--- config.mk ---
export PLATFORM = ihp-sg13g2
export DESIGN_NAME = component_reg_access_ctrl
export DESIGN_NICKNAME = d
export VERILOG_FILES = /design/src/rtl/component_reg_access_ctrl.sv
export SDC_FILE = /design/constraint.sdc
export NUM_CORES = 1
export LEC_CHECK = 0
export BUFFER_PORTS_ARGS = -buffer_cell sg13g2_buf_2
export CAP_MARGIN = 25
export CORE_MARGIN = 20
export CORE_UTILIZATION = 53
export DETAILED_ROUTE_END_ITERATION = 10
export PLACE_DENSITY_LB_ADDON = 0.3
export SYNTH_ARGS = -nofsm -noshare
export SYNTH_HDL_FRONTEND = slang
export SYNTH_SLANG_ARGS = --single-unit
--- constraint.sdc ---
create_clock -name clk -period 10.2 [get_ports clk]
set_input_delay 1.53 -clock clk [delete_from_list [all_inputs] [get_ports clk]]
set_output_delay 1.53 -clock clk [all_outputs]
set_load 0.01 [all_outputs]
--- src/rtl/component_reg_access_ctrl.sv ---
// Component register bank with round-robin 32-bit word access from NUM_REQ
// requesters. One transaction in flight: accept (IDLE) -> ACCESS -> RESP.
module component_reg_access_ctrl #(
  parameter int unsigned              NUM_REQ       = 2,
  parameter int unsigned              REGISTER_BITS = 64,
  parameter logic [REGISTER_BITS-1:0] READ_MASK     = '1,
  parameter logic [REGISTER_BITS-1:0] WRITE_MASK    = {{(REGISTER_BITS-32){1'b1}}, 32'h0},
  parameter logic [REGISTER_BITS-1:0] RESET_VALUE   = '0,
  parameter int unsigned              ADDR_BITS     = 4
) (
  input  logic                         clk,
  input  logic                         rst,
  input  logic [NUM_REQ-1:0]           req_valid,
  input  logic [NUM_REQ-1:0]           req_write,
  input  logic [NUM_REQ*ADDR_BITS-1:0] req_addr,
  input  logic [NUM_REQ*32-1:0]        req_wdata,
  output logic [NUM_REQ-1:0]           req_ready,
  output logic [NUM_REQ-1:0]           rsp_valid,
  input  logic [NUM_REQ-1:0]           rsp_ready,
  output logic [31:0]                  rsp_rdata,
  output logic                         rsp_error,
  output logic [REGISTER_BITS-1:0]     regs_out
);

  localparam int unsigned NUM_WORDS = REGISTER_BITS / 32;
  localparam int unsigned IDX_W     = (NUM_REQ > 1) ? $clog2(NUM_REQ) : 1;

  if ((REGISTER_BITS % 32) != 0 || REGISTER_BITS == 0) begin : g_bad_width
    $error("REGISTER_BITS must be a non-zero multiple of 32");
  end
  if (NUM_REQ < 1 || NUM_REQ > 8) begin : g_bad_num_req
    $error("NUM_REQ must be in 1..8");
  end

  typedef enum logic [1:0] {IDLE, ACCESS, RESP} state_t;

  state_t                   state, state_next;
  logic [IDX_W-1:0]         rr_ptr;
  logic [IDX_W-1:0]         win_idx;
  logic [IDX_W-1:0]         arb_idx;
  logic                     arb_found;
  int unsigned              cand;
  logic                     lat_write;
  logic [ADDR_BITS-1:0]     lat_addr;
  logic [31:0]              lat_wdata;
  logic [REGISTER_BITS-1:0] regs, regs_next;
  logic [31:0]              sel_word, sel_rmask, sel_wmask;
  logic                     addr_hit;
  logic [31:0]              rdata_q;
  logic                     error_q;
  logic                     rsp_hs;

  // Round-robin pick: first valid requester at or after rr_ptr, wrapping.
  always_comb begin
    arb_found = 1'b0;
    arb_idx   = '0;
    cand      = 0;
    for (int unsigned i = 0; i < NUM_REQ; i++) begin
      cand = (32'(rr_ptr) + i) % NUM_REQ;
      if (!arb_found && req_valid[cand]) begin
        arb_found = 1'b1;
        arb_idx   = IDX_W'(cand);
      end
    end
  end

  // State register.
  always_ff @(posedge clk or posedge rst) begin
    if (rst) state <= IDLE;
    else     state <= state_next;
  end

  // Next state, accept strobe and response valid.
  always_comb begin
    state_next = state;
    req_ready  = '0;
    rsp_valid  = '0;
    rsp_hs     = 1'b0;
    case (state)
      IDLE: begin
        if (arb_found && !rst) begin
          req_ready[arb_idx] = 1'b1;
          state_next         = ACCESS;
        end
      end
      ACCESS: state_next = RESP;
      RESP: begin
        rsp_valid[win_idx] = 1'b1;
        if (rsp_ready[win_idx]) begin
          rsp_hs     = 1'b1;
          state_next = IDLE;
        end
      end
      default: state_next = IDLE;
    endcase
  end

  // Select the addressed word and its masks; addr_hit clear means out of range.
  always_comb begin
    sel_word  = '0;
    sel_rmask = '0;
    sel_wmask = '0;
    addr_hit  = 1'b0;
    for (int unsigned k = 0; k < NUM_WORDS; k++) begin
      if (32'(lat_addr) == k) begin
        sel_word  = regs[32*k +: 32];
        sel_rmask = READ_MASK[32*k +: 32];
        sel_wmask = WRITE_MASK[32*k +: 32];
        addr_hit  = 1'b1;
      end
    end
  end

  // Masked write merge, only in ACCESS for an in-range write.
  always_comb begin
    regs_next = regs;
    if (state == ACCESS && lat_write && addr_hit) begin
      for (int unsigned k = 0; k < NUM_WORDS; k++) begin
        if (32'(lat_addr) == k)
          regs_next[32*k +: 32] = (sel_word & ~sel_wmask) | (lat_wdata & sel_wmask);
      end
    end
  end

  // Datapath: register bank, request latch, response data, rr pointer.
  always_ff @(posedge clk or posedge rst) begin
    if (rst) begin
      regs      <= RESET_VALUE;
      rr_ptr    <= '0;
      win_idx   <= '0;
      lat_write <= 1'b0;
      lat_addr  <= '0;
      lat_wdata <= '0;
      rdata_q   <= '0;
      error_q   <= 1'b0;
    end else begin
      regs <= regs_next;
      if (state == IDLE && arb_found) begin
        win_idx   <= arb_idx;
        lat_write <= req_write[arb_idx];
        lat_addr  <= req_addr[arb_idx*ADDR_BITS +: ADDR_BITS];
        lat_wdata <= req_wdata[arb_idx*32 +: 32];
      end
      if (state == ACCESS) begin
        error_q <= !addr_hit;
        rdata_q <= (addr_hit && !lat_write) ? (sel_word & sel_rmask) : '0;
      end
      if (rsp_hs)
        rr_ptr <= (32'(win_idx) + 1 == NUM_REQ) ? '0 : win_idx + 1'b1;
    end
  end

  assign rsp_rdata = rdata_q;
  assign rsp_error = error_q;
  assign regs_out  = regs;

endmodule

======== After elaboration in Yosys (flattened, before gate mapping) ========
Cells that the tools add are included.
cells by class
  reduce and logical (&&, ||, !) cells .... 17
  magnitude comparators ................... 6
  $add $sub $neg .......................... 3
  eq/ne operators ......................... 6
  shift operators ......................... 2
  bitwise logic cells ..................... 5
  $mul .................................... 0
  mux-type cells .......................... 33
  divide/modulo/power cells ............... 0
operator list
  kind                   number
  $mux W32               6
  $and A32 B32 Y32       3
  $shiftx A64 B7 Y32     1
  $not A32 Y32           1
  $or A32 B32 Y32        1
  $mux W1                19
  $mux W2                5
  $logic_and A1 B1 Y1    8
  $lt A1 B2 Y1 const B   4
  $shiftx A8 B4 Y4       1
  $pmux W2 S3            1
  $reduce_and A2 Y1      3
  $eq A2 B2 Y1 const B   2
  $eq A4 B1 Y1 const B   1
  $logic_not A1 Y1       4
  $logic_not A4 Y1       1
  $ne A2 B2 Y1 const B   2
  $add A1 B1 Y1 const B  2
  $add A1 B1 Y2 const B  1
  $demux W1 S1           2
  $eq A2 B1 Y1 const B   1
  $ge A1 B1 Y1 const B   2
  $logic_not A2 Y1       1
word-level totals
  flip-flop bits (word level) ............. 138
  bits in read-only memories .............. 0
  RAM bits ................................ 0
  latch bits .............................. 0
  output and inout port bits .............. 101
  memories kept ........................... 0

======== Depth between registers and ports, before layout ========
  word-level depth ........................ 12
  depth in mapped cells ................... 6
  mapped depth without buffers ............ 3

======== Least setup slack after synthesis ========
OpenSTA, ideal clock, no wires.
  kind .................................... in2out
  start ................................... in rst
  end ..................................... out req_ready[1]
  data required time ...................... 8.670 ns
  cell stages on the path ................. 2
  slack ................................... 4.797 ns
  arrival time ............................ 3.873 ns
  cells stage by stage .................... inv_1 > and2_1
on the way
  longest elaborated chain between the ends .. 4
RTL lines
  item                        RTL line  RTL
  start, declared             12        input logic rst,
  $logic_not A1 Y1 (no line)  -
  $logic_and A1 B1 Y1         81        if (arb_found && !rst) begin
  $mux W2                     81
  $mux W2                     79        case (state)
  end, declared               17        output logic [NUM_REQ-1:0] req_ready,
No other way between the ends.

======== Worst setup path after layout ========
  start ................................... in req_valid[1]
  end ..................................... out req_ready[1]
on the way
  longest elaborated chain between the ends .. 12
RTL lines
  item                                                                RTL line  RTL
  start, declared                                                     13        input logic [NUM_REQ-1:0] req_valid,
  $mux W1 (implied by the code) (2 in series)                         60        if (!arb_found && req_valid[cand]) begin
  $mux W1                                                             60
  $logic_not A1 Y1                                                    60
  $logic_and A1 B1 Y1                                                 60
  $mux W1                                                             60
  $lt A1 B2 Y1 (implied by the code) or $ge A1 B1 Y1 (tied branches)  82        req_ready[arb_idx] = 1'b1;
  $logic_and A1 B1 Y1 (implied by the code)                           82
  $mux W1 (implied by the code)                                       82
  $demux W1 S1                                                        82
  $mux W2 *                                                           81
  $mux W2 *                                                           79
Mark *: on every way between the ends. The rest lies on a longest branch, timed or not. The select of a mux whose other input is x is not followed.

==> summary.txt <==
Status
  – Status: finished with violations
  – Failing checks: max-fanout violations

Placement
  – Port bufs: 180
  – Placer Congestion: 0.570
  – Detailed placer's ending HPWL: 20000 um

Setup path
  – Critical Path End Type: primary output
  – Worst reg2reg setup slack: 8.74 ns
  – Critical Path Start Type: input pin
  – Reg2reg start: lat_addr[1]$_DFFE_PP0P_
  – Worst reg2reg endpoint: regs_out[44]$_DFFE_PP0P_
  – WP data required: 8.67 ns
  – WP data arrival: 2.28 ns
  – CP max FO: 8
  – Worst Setup Path Type: in2out
  – Reg2Reg Depth: 5

Logic synthesis
  – Largest family of logic cells by synthesized area: compound AO/OA/AOI/OAI gates
  – Xor/xnor share of the synthesized area: 0%
  – Mux cell area share after synthesis: 5.15%
  – Synthesized area: 0.0113 sq mm
  – Synth unique cells: 23
  – Synthesized instance count: 599
  – Area fraction in compound gates after synthesis: 17.2%
  – #FFs+latches synth: 138
  – Ys Warns: 1
  – Syn_area_per_cell: 18.8 sq um
  – Mapped Nets: 679
  – Post-synthesis simple-gate area fraction: 9.17%
  – Sequential area share after synthesis: 60.0%

Die
  – Initial Utilization: 55.4%
  – Tapcell count: 0
  – Die Span Y: 186 um
  – # rows: 37
  – # IOs: 181
  – Die Wd: 186 um
  – Die area: 0.0345 sq mm
  – Core area: 0.0203 sq mm

Pwr
  – Power share of the clock group: 33.7%
  – Int Power: 1.52 mW
  – Flop pwr share: 49.9%
  – Switching Share: 22.3%
  – Combinational power share: 16.4%
  – Static leakage: 494 nW
  – Peak VDD IR: 2.11 mV
  – Power Total: 1.96 mW
  – Power Density: 136 mW/mm^2
  – Net switching power: 437 uW

Clock network
  – H-Tree Depth: 5
  – Clk buf depth: 3
  – Clock root cell: buf_8
  – CTS tree: done
  – Setup bufs post-CTS: 0
  – Num Clock Sinks: 138
  – Worst-path clk slew: 0.02 ns
  – Hold Buf Count CTS: 0
  – Cts bufs inserted: 49
  – Cells resized by post-CTS repair: 0
  – Worst skew pair latency: 0.36 ns

Detailed routing
  – Drt first pass iters: 5
  – ANT nets after route: 0
  – Total vias in the final route: 5191
  – Routed len/inst: 30.6 um
  – Via density: 6.19
  – Initial DRC Count: 448
  – Post-route DRC: 0
  – Final wirelength: 25700 um

Hold path
  – HP Class: reg2reg
  – Hold depth: 0
  – HP Start: regs_out[3]$_DFFE_PP0P_
  – Hold path endpoint: regs_out[3]$_DFFE_PP0P_

Global routing
  – First-pass GRT wire length: 38900 um
  – Antenna violations before repair: 0
  – Largest net degree at the start of global routing: 17
  – Vias in the first global route: 5351
  – Overall global routing resource usage: 10.0%
  – Total global routing overflow: 0

Timing
  – RSZ-0062 raised after global routing: no
  – Fmax: 262 MHz
  – Slew Limit Fails: 0
  – Slew @ Worst Pin: 0.299 ns
  – Max-fanout violation count: 1
  – Setup TNS: 0 ns
  – Minimum clock period: 3.81 ns
  – Final hold vios: 0
  – Setup Viol. Count Final: 0
  – Max Clock Skew: 0.00688 ns
  – Tcrit/Tclk final: 37.4%
  – Max_slew headroom: 88.1%

Layout
  – FILL cells: 914
  – Share of layout cells above drive strength 1: 27.5%
  – Multi-input gate area: 0.00355 sq mm
  – Seq. cell area: 0.00676 sq mm
  – Ant. Diodes: 0
  – Synthesis-to-layout area growth: 27.3%
  – Layout Nets: 911

Job
  – Max-cap viol count: 0
[state kept, by name, indices dropped and copies added, names as in the netlist]
register,flops
lat_addr,4
lat_wdata,32
rsp_rdata,32
rsp_error,1
state,2
lat_write,1
regs_out,64
rr_ptr,1
win_idx,1
[worst max-delay path, cell delays in order]
cell	delay (ns)
buf_2	0.08
inv_1	0.13
buf_1	0.18
nor3_1	0.16
and2_1	0.12
buf_2	0.08
[synthesized netlist by cell type, drive strengths merged]
cell type,instances,area share (%)
nand3,1,0.080
a22oi,37,3.6
a21o,2,0.23
nand4,1,0.097
nor2,4,0.26
a21oi,34,2.7
and2,71,5.7
o21ai,73,5.9
inv,41,2.0
nand2b,3,0.24
or2,1,0.080
nor2b,3,0.27
buf,85,6.6
dfrbpq,138,60
a221oi,37,4.8
mux2,32,5.1
nand2,33,2.1
nor3,3,0.31
[worst max path at each step]
stage,startpoint,endpoint,slack (ns),depth (start not counted)
final,req_valid[1],req_ready[1],6.39,6
after global routing,req_valid[1],req_ready[0],6.33,6
after CTS,req_valid[1],req_ready[1],6.39,6
after detailed placement,req_valid[1],req_ready[1],6.40,6
after global placement,req_valid[1],req_ready[1],6.40,6
after floorplan,rst,req_ready[1],4.80,2
[logic make-up after synthesis]
logic type	after synthesis
compound gates	183
flops	138
buf+inv	126
simple gates	120
mux	32
[metrics by stage]
| stage | hold slack, ns | area, sq um | utilization [%] | setup slack [ns] | std cells |
|---|---|---|---|---|---|
| 3_3_place_gp | 0.212 | 12800 | 62.9 | 6.40 | 780 |
| 2_1_floorplan | 0.274 | 11300 | - | 4.80 | 599 |
| 3_5_place_dp | 0.210 | 12800 | 62.9 | 6.40 | 780 |
| 6_report | 0.219 | 14400 | 70.5 | 6.39 | 839 |
| 4_1_cts | 0.221 | 14400 | 70.5 | 6.39 | 839 |
| 5_1_grt | 0.227 | 14400 | 70.5 | 6.33 | 839 |
[cell usage in the layout, fill, tap and decap left out, types with 2 or more instances in the layout]
master | netlist | final
nor2_1 | 4 | 4
dfrbpq_1 | 138 | 138
inv_1 | 41 | 51
buf_8 | 3 | 33
buf_16 | 0 | 16
o21ai_1 | 73 | 73
buf_1 | 52 | 86
a21oi_1 | 34 | 34
a21o_1 | 2 | 2
nor3_1 | 2 | 2
nand2_1 | 33 | 33
buf_2 | 26 | 180
a221oi_1 | 37 | 37
a22oi_1 | 37 | 37
mux2_1 | 32 | 32
and2_1 | 71 | 71
nand2b_1 | 3 | 3
nor2b_1 | 2 | 2
[cell type report]
class / count / area share (%)
Multi-Input combinational cell: 335 / 24.7
Clock inverter: 10 / 0.379
Clock buffer: 49 / 10.5
Timing Repair Buffer: 266 / 15.7
Inverter: 41 / 1.56
Sequential cell: 138 / 47.1
[power by group through the flow]
stage | registers [mW] | clock network (mW) | logic [mW]
floorplan | 0.974 | 0 | 0.202
global placement | 0.981 | 0 | 0.307
detailed placement | 0.983 | 0 | 0.317
CTS | 0.979 | 0.663 | 0.321
global route | 0.991 | 0.690 | 0.356
finish | 0.977 | 0.658 | 0.321
[metal layers]
layer | vias to the layer above | wire length, um | global-route usage [%]
Metal5 | - | 0 | 0
Metal4 | 0 | 819 | 0.262
Metal3 | 145 | 11100 | 15.1
Metal2 | 2408 | 13800 | 26.0
Metal1 | 2638 | - | -
Note: power is estimated with default switching activity, not from simulation.
